--- config.mk ---
export PLATFORM = asap7
export DESIGN_NAME = dual_port_ram_arbiter
export DESIGN_NICKNAME = d
export VERILOG_FILES = /design/src/rtl/dual_port_ram_arbiter.sv
export SDC_FILE = /design/constraint.sdc
export NUM_CORES = 1
export LEC_CHECK = 0
export BUFFER_PORTS_ARGS = -buffer_cell BUFx2_ASAP7_75t_R
export CAP_MARGIN = 20
export CORE_ASPECT_RATIO = 0.6
export CORE_MARGIN = 1
export CORE_UTILIZATION = 30
export CORNER = BC
export DETAILED_ROUTE_END_ITERATION = 8
export PLACE_DENSITY_LB_ADDON = 0.25
export SLEW_MARGIN = 40
export SYNTH_ARGS = -nofsm -noshare
export SYNTH_HDL_FRONTEND = slang
export SYNTH_SLANG_ARGS = --single-unit
--- constraint.sdc ---
# times in ps, capacitances in fF
create_clock -name clk -period 520 [get_ports clk]
set_input_delay 104 -clock clk [delete_from_list [all_inputs] [get_ports clk]]
set_output_delay 104 -clock clk [all_outputs]
set_load 1 [all_outputs]
--- src/rtl/dual_port_ram_arbiter.sv ---
// Shared-write-port RAM: two writers arbitrated round-robin with a burst limit,
// plus an independent 1-cycle read port that returns old data on same-edge collisions.
module dual_port_ram_arbiter #(
    parameter int length    = 4,
    parameter int locations = 8,
    parameter int burst     = 4,
    parameter int AW        = $clog2(locations)
) (
    input  logic              clk,
    input  logic              rst,
    input  logic              wr_req0,
    input  logic [AW-1:0]     wr_addr0,
    input  logic [length-1:0] wr_data0,
    output logic              wr_gnt0,
    input  logic              wr_req1,
    input  logic [AW-1:0]     wr_addr1,
    input  logic [length-1:0] wr_data1,
    output logic              wr_gnt1,
    input  logic              rd_req,
    input  logic [AW-1:0]     rd_addr,
    output logic              rd_valid,
    output logic [length-1:0] rd_data
);

    localparam int CW = $clog2(burst) + 1;
    localparam logic [CW-1:0] BURST_LAST = CW'(burst - 1);

    typedef enum logic [1:0] {
        IDLE = 2'd0,
        OWN0 = 2'd1,
        OWN1 = 2'd2
    } state_e;

    state_e            state_q, state_d;
    logic              last_q, last_d;
    logic [CW-1:0]     cnt_q, cnt_d;
    logic              we0_s, we1_s;
    logic              wr_en_s;
    logic [AW-1:0]     wr_addr_s;
    logic [length-1:0] wr_data_s;
    logic [length-1:0] mem_q [locations];
    logic              rd_valid_q;
    logic [length-1:0] rd_data_q;

    // Arbiter state, last-served flag (1 = writer 1 served last) and burst count.
    always_ff @(posedge clk or posedge rst) begin
        if (rst) begin
            state_q <= IDLE;
            last_q  <= 1'b1;
            cnt_q   <= '0;
        end else begin
            state_q <= state_d;
            last_q  <= last_d;
            cnt_q   <= cnt_d;
        end
    end

    // Next-state logic; the owner writes on every cycle its request stays high.
    always_comb begin
        state_d = state_q;
        last_d  = last_q;
        cnt_d   = cnt_q;
        we0_s   = 1'b0;
        we1_s   = 1'b0;
        case (state_q)
            IDLE: begin
                cnt_d = '0;
                if (wr_req0 && wr_req1) begin
                    state_d = last_q ? OWN0 : OWN1;
                end else if (wr_req0) begin
                    state_d = OWN0;
                end else if (wr_req1) begin
                    state_d = OWN1;
                end else begin
                    state_d = IDLE;
                end
            end
            OWN0: begin
                if (!wr_req0) begin
                    state_d = wr_req1 ? OWN1 : IDLE;
                    last_d  = 1'b0;
                    cnt_d   = '0;
                end else begin
                    we0_s = 1'b1;
                    if (cnt_q == BURST_LAST) begin
                        cnt_d = '0;
                        if (wr_req1) begin
                            state_d = OWN1;
                            last_d  = 1'b0;
                        end else begin
                            state_d = OWN0;
                        end
                    end else begin
                        cnt_d = cnt_q + 1'b1;
                    end
                end
            end
            OWN1: begin
                if (!wr_req1) begin
                    state_d = wr_req0 ? OWN0 : IDLE;
                    last_d  = 1'b1;
                    cnt_d   = '0;
                end else begin
                    we1_s = 1'b1;
                    if (cnt_q == BURST_LAST) begin
                        cnt_d = '0;
                        if (wr_req0) begin
                            state_d = OWN0;
                            last_d  = 1'b1;
                        end else begin
                            state_d = OWN1;
                        end
                    end else begin
                        cnt_d = cnt_q + 1'b1;
                    end
                end
            end
            default: begin
                state_d = IDLE;
                cnt_d   = '0;
            end
        endcase
    end

    // Steer the owning writer onto the single write port.
    always_comb begin
        wr_en_s   = we0_s | we1_s;
        wr_addr_s = wr_addr0;
        wr_data_s = wr_data0;
        if (we1_s) begin
            wr_addr_s = wr_addr1;
            wr_data_s = wr_data1;
        end else begin
            wr_addr_s = wr_addr0;
            wr_data_s = wr_data0;
        end
    end

    // Memory array: not reset, and never written while reset is asserted.
    always_ff @(posedge clk) begin
        if (wr_en_s && !rst) begin
            mem_q[wr_addr_s] <= wr_data_s;
        end
    end

    // Read port samples the pre-edge array contents, giving read-before-write.
    always_ff @(posedge clk or posedge rst) begin
        if (rst) begin
            rd_valid_q <= 1'b0;
            rd_data_q  <= '0;
        end else if (rd_req) begin
            rd_valid_q <= 1'b1;
            rd_data_q  <= mem_q[rd_addr];
        end else begin
            rd_valid_q <= 1'b0;
        end
    end

    assign wr_gnt0  = (state_q == OWN0);
    assign wr_gnt1  = (state_q == OWN1);
    assign rd_valid = rd_valid_q;
    assign rd_data  = rd_data_q;

endmodule

==> flow_metrics.py, run 1 <==
metrics = {
    "status": {
        "status": "finished clean",
    },
    "floorplanning": {
        "dieHeight_um": 10.50,
        "die_area_um2": 169.9,
        "io_pins": 29,
        "initial_utilization_pct": 30.65,
        "die_x_um": 16.17,
        "core-area_um2": 118.0,
        "rows": 31,
    },
    "finish": {
        "fin_cells": 359,
        "antennaDiodeCount": 0,
        "fin_area_um2": 39.63,
        "mostFrequentLayoutCells": "AOI21x1 (37), INVx1 (33), DFFHQNx1 (32), BUFx2 (28), OA211x2 (20)",
        "final_common_cell": "AOI21x1",
        "syn_to_final_growth_pct": 9.598,
        "fin_nets": 318,
        "drive_above_1_share_pct": 30.30,
    },
    "global_route": {
        "grt_max_degree": 33,
        "grt_pass1_vias": 2301,
        "overflow": 0,
        "grt_pass1_wl_mm": 1.193,
        "grt_usage_pct": 5.565,
    },
    "timing": {
        "max_slew_margin_pct": 65.80,
        "fmax_ghz": 3.218,
        "timing.final.crit_share_pct": 59.76,
        "setup_viol": 0,
        "finalMaxSlewViolations": 0,
        "period_needed_ps": 310.7,
        "hold_violations": 0,
        "tightest_slew_ps": 109.4,
        "final.setup.tns_ps": 0,
        "fin_skew_ps": 1.870,
        "grt_setup_unrepaired": "no",
    },
    "setup_path": {
        "cp_max_fo": 12,
        "setup.worst_path.class": "reg -> out",
        "ff2ff_path_depth": 5,
        "slowest_delay_ps": 73,
        "cp_num_buf_inv": 2,
        "critPathRequiredTime_ps": 416,
        "arrival_ps": 207,
        "critical_path_depth": 3,
        "worstSetupStartpointType": "register",
        "critPathSlowestCell": "DFFASRHQNx1",
        "worstSetupEndpointType": "primary output",
        "critPathTopFamily": "flip-flops",
        "crit_path_cell_trace": "INVx1, AND2x2, BUFx2",
    },
    "synthesis": {
        "netlist_area_um2": 36.16,
        "synth_warnings": 1,
        "yosysUniqueCellTypes": 33,
        "yosys_register_bits": 43,
        "netlist_instances": 267,
        "avgSynthCellArea_um2": 0.1354,
        "ys_seq_area_share_pct": 37.34,
    },
    "detailed_routing": {
        "ant_nets": 0,
        "wl_per_cell_um": 2.075,
        "drtIter0Drc": 61,
        "vias": 2543,
        "drt-vias-per-instance": 7.084,
        "drt_wl_total_um": 745,
        "firstDrtPassIters": 4,
        "drc": 0,
    },
    "hold_path": {
        "holdCritPathClass": "reg -> reg",
        "hold_depth": 1,
    },
    "clock_tree": {
        "cts_resized": 0,
        "insertion_delay_ps": 43,
        "clockBufferDepth": 2,
        "htree_num_levels": 2,
        "postCtsSetupRepairBufs": 0,
        "cts.clk_slew.worst_paths_ps": 19,
        "clock_sinks": 43,
        "cts-buffers-inserted": 5,
        "clockRootBuffer": "BUFx4",
        "cts_tree": "done",
        "ctsHoldBuffers": 0,
    },
    "placed_design": {
        "place_inst": 351,
        "io_buffers": 28,
        "gp_congestion": 0.5343,
        "hpwl_um": 566.2,
        "place_area_um2": 38.78,
    },
    "power": {
        "max-vdd-ir-drop_uv": 2136,
        "powerDensity_nw_per_um2": 10920,
        "p_leak_nw": 20.87,
    },
    "job": {
        "cap_violations": 0,
    },
}
metal layers:
layer / vias up / wire length [um] / GRT usage, %
M1: 991 / - / -
M2: 1420 / 395 / 15.91
M3: 118 / 276 / 8.108
M4: 14 / 60 / 2.030
M5: 0 / 13 / 1.476
M6: 0 / 0 / 0
M7: - / 0 / 0
kinds of logic (layout without fill, tap and decap cells):
| family | count (synthesis) | count (layout) | share of synthesized area [%] |
|---|---|---|---|
| AO/OA/AOI/OAI | 92 | 92 | 30.65 |
| AND/OR/NAND/NOR | 80 | 80 | 22.62 |
| buffers and inverters | 50 | 70 | 8.831 |
| flip-flops | 43 | 43 | 37.34 |
| other | 1 | 11 | 0.1210 |
| XOR/XNOR | 1 | 1 | 0.4435 |
Yosys cell counts, drive strengths merged:
cell type  count  area share [%]
DFFASRHQN     11              12
AOI22          2            0.81
BUF           16             4.6
AO221          1            0.40
DFFHQN        32              26
NAND2         21             5.4
AND4          18             5.1
INV           34             4.2
AO222          1            0.48
AOI21         37              12
AND3          12             2.9
AO21           9             2.2
NOR2           1            0.40
OR4            1            0.28
XOR2           1            0.44
AND2           8             1.9
AO22           2            0.73
TIEHI          1            0.12
NAND3          2             1.6
AOI221         2             1.1
OA211         20             6.5
OR3           15             3.8
OA21          10             2.8
NOR3           2             1.3
OAI21          4             1.3
OA31           4             2.4
worst paths after layout:
path | end | slack (ps) | startpoint
setup reg to reg | mem_q[0][3]$_DFFE_PP_ | 250 | state_q[1]$_DFFE_PP0P_
hold reg to reg | mem_q[6][1]$_DFFE_PP_ | 36 | mem_q[6][1]$_DFFE_PP_
setup / recovery | wr_gnt1 | 209 | state_q[1]$_DFFE_PP0P_
hold / removal | mem_q[6][1]$_DFFE_PP_ | 36 | mem_q[6][1]$_DFFE_PP_
max in group asynchronous | last_q$_DFFE_PP1P_ | 400 | rst
min in group asynchronous | state_q[1]$_DFFE_PP0P_ | 81 | rst
per-stage QoR:
step / power [mW] / worst slack, ps / hold WS (ps) / util, %
floorplan: 0.3421 / 278.0 / 35.20 / -
global placement: 0.3588 / 208.8 / 36.09 / 32.88
detailed placement: 0.3595 / 204.1 / 36.25 / 32.88
CTS: 0.4345 / 209.5 / 36.42 / 33.59
global route: 0.4475 / 199.6 / 37.09 / 33.59
finish: 0.4326 / 209.3 / 36.32 / 33.59
flip-flops by register name (all words and copies together), names as in the netlist:
signal,count
cnt_q,3
rd_valid,1
state_q,2
last_q,1
rd_data,4
mem_q,32
layout make-up:
type	count	area [um2]
Inverter	34	1.531
Tie cell	11	0.4811
Clock buffer	8	0.8456
Tap cell	62	1.808
Multi-Input combinational cell	173	19.42
Sequential cell	43	13.50
Fill cell	565	78.34
Timing Repair Buffer	28	2.041
report_power, final:
group / switching [mW] / internal, mW
Combinational: 0.0638 / 0.0671
Sequential: 0.0341 / 0.189
Clock: 0.0414 / 0.0369
Total: 0.139 / 0.293
(Power assumes the default switching activity.)
==> run 2, diff against run 1 <==
clock period = 259 ps   (was 520 ps; I/O delays follow)
==> flow_metrics.py, run 2 (synthesis gave the netlist of run 1 again) <==
metrics = {
    "finish": {
        "fin_nets": 323,
        "mostFrequentLayoutCells": "AOI21x1 (37), INVx1 (33), DFFHQNx1 (32), BUFx2 (29), OA211x2 (20)",
        "syn_to_final_growth_pct": 10.61,
        "final_common_cell": "AOI21x1",
        "drive_above_1_share_pct": 31.46,
        "antennaDiodeCount": 0,
        "largest_reg_flops": 32,
        "top_register": "mem_q",
    },
    "clock_tree": {
        "clockRootBuffer": "BUFx4",
        "cts_tree": "done",
        "postCtsSetupRepairBufs": 0,
        "htree_num_levels": 2,
        "cts.clk_slew.worst_paths_ps": 20,
        "cts-buffers-inserted": 5,
        "cts_resized": 0,
        "clock_sinks": 43,
        "clockBufferDepth": 2,
        "ctsHoldBuffers": 0,
        "insertion_delay_ps": 43,
    },
    "detailed_routing": {
        "drt-vias-per-instance": 6.832,
        "drtIter0Drc": 50,
        "ant_nets": 0,
        "vias": 2487,
        "wl_per_cell_um": 2.058,
        "m4_length_um": 62,
        "drc": 0,
        "wl_m3_um": 273,
        "drt-m2-wl_um": 401,
        "firstDrtPassIters": 3,
        "drt_wl_total_um": 749,
    },
    "global_route": {
        "grt_pass1_wl_mm": 1.200,
        "grt_max_degree": 33,
        "overflow": 0,
        "grt_usage_pct": 5.605,
        "grt_pass1_vias": 2299,
    },
    "setup_path": {
        "critPathRequiredTime_ps": 291,
        "worstSetupEndpointType": "register",
        "r2r_start": "state_q[0]$_DFFE_PP0P_",
        "timing.rr.end": "mem_q[0][1]$_DFFE_PP_",
        "worstSetupStartpointType": "register",
        "arrival_ps": 267,
        "setup.worst_path.class": "reg -> reg",
        "ff2ff_path_depth": 5,
        "r2r_slack_ps": 24,
        "cp_max_fo": 10,
        "crit_end": "mem_q[0][1]$_DFFE_PP_",
        "cp-startpoint": "state_q[0]$_DFFE_PP0P_",
    },
    "placed_design": {
        "hpwl_um": 575.9,
        "pre_cts_slack_ps": 24.10,
        "gp_congestion": 0.5342,
        "io_buffers": 28,
    },
    "floorplanning": {
        "die_area_um2": 169.9,
        "die_x_um": 16.17,
        "io_pins": 29,
        "core-area_um2": 118.0,
        "initial_utilization_pct": 30.65,
        "rows": 31,
        "dieHeight_um": 10.50,
    },
    "power": {
        "p_sw_mw": 0.2841,
        "p_int_mw": 0.5802,
        "p_leak_nw": 21.27,
        "p_total_mw": 0.8644,
        "pwr-share-seq_pct": 51.4,
        "p_comb_share_pct": 31.4,
        "max-vdd-ir-drop_uv": 3987,
        "netSwitchingFraction_pct": 32.87,
        "power_frac_clock_pct": 17.2,
        "powerDensity_nw_per_um2": 21610,
    },
    "timing": {
        "max_slew_margin_pct": 66.79,
        "period_needed_ps": 234.6,
        "timing.final.crit_share_pct": 90.57,
        "grt_setup_unrepaired": "no",
        "fin_skew_ps": 2.454,
        "fin_ws_ps": 24.43,
        "finalMaxSlewViolations": 0,
        "setup_viol": 0,
        "final.setup.tns_ps": 0,
        "fmax_ghz": 4.263,
        "tightest_slew_ps": 106.3,
        "hold_violations": 0,
    },
    "hold_path": {
        "holdCritPathClass": "in -> reg",
    },
    "status": {
        "status": "finished clean",
    },
    "job": {
        "cap_violations": 0,
    },
}
==> run 2: cell types whose count changed in the layout (fill, tap and decap cells not counted) <==
cell    change
BUFx4f      -1
BUFx4       -1
INVx3       +1
BUFx3       +5
BUFx2       +1
==> run 2: critical path, cell delays in order, from the launching register on <==
cell         delay [ps]
DFFASRHQNx1          69
NAND2x2              32
OA21x2               23
OR4x1                46
NOR3x2               35
AOI21x1              12
==> run 2: worst min path at each step <==
stage / start / endpoint / slack [ps] / cells past startpoint
after floorplan: mem_q[2][0]$_DFFE_PP_ / mem_q[2][0]$_DFFE_PP_ / 35 / 1
after global placement: mem_q[6][3]$_DFFE_PP_ / mem_q[6][3]$_DFFE_PP_ / 36 / 1
after detailed placement: mem_q[4][1]$_DFFE_PP_ / mem_q[4][1]$_DFFE_PP_ / 37 / 1
after CTS: rd_req / rd_valid$_DFF_PP0_ / 10 / 1
after global routing: rd_req / rd_valid$_DFF_PP0_ / 9 / 1
final: rd_req / rd_valid$_DFF_PP0_ / 11 / 1
==> run 2: power by group through the flow <==
stage | Clock, mW | Sequential [mW] | Combinational [mW]
finish | 0.149 | 0.444 | 0.272
detailed placement | 0 | 0.454 | 0.273
CTS | 0.151 | 0.445 | 0.273
global placement | 0 | 0.454 | 0.272
global route | 0.156 | 0.449 | 0.289
floorplan | 0 | 0.445 | 0.242
==> run 2: final cells by class <==
cell class                      count  area (um2)
Multi-Input combinational cell    173       19.42
Fill cell                         577       77.97
Clock inverter                      1     0.07290
Sequential cell                    43       13.50
Tie cell                           11      0.4811
Tap cell                           62       1.808
Inverter                           34       1.531
Timing Repair Buffer               33       2.479
Clock buffer                        7      0.6998
==> run 2: metrics by stage <==
step	std cells	hold WS, ps	util, %	instance area, um2
after floorplan	277	35.20	-	36.60
after CTS	364	10.05	33.90	39.99
after global routing	364	9.229	33.90	39.99
final	364	10.82	33.90	39.99
after detailed placement	356	36.62	33.25	39.22
after global placement	356	36.13	33.25	39.22
==> run 2: per-layer routing <==
| layer | track usage, % | part of all wire, % |
|---|---|---|
| M2 | 16.19 | 54 |
| M3 | 7.871 | 36 |
| M4 | 2.561 | 8.3 |
| M5 | 1.107 | 1.3 |
| M6 | 0 | 0 |
| M7 | 0 | 0 |
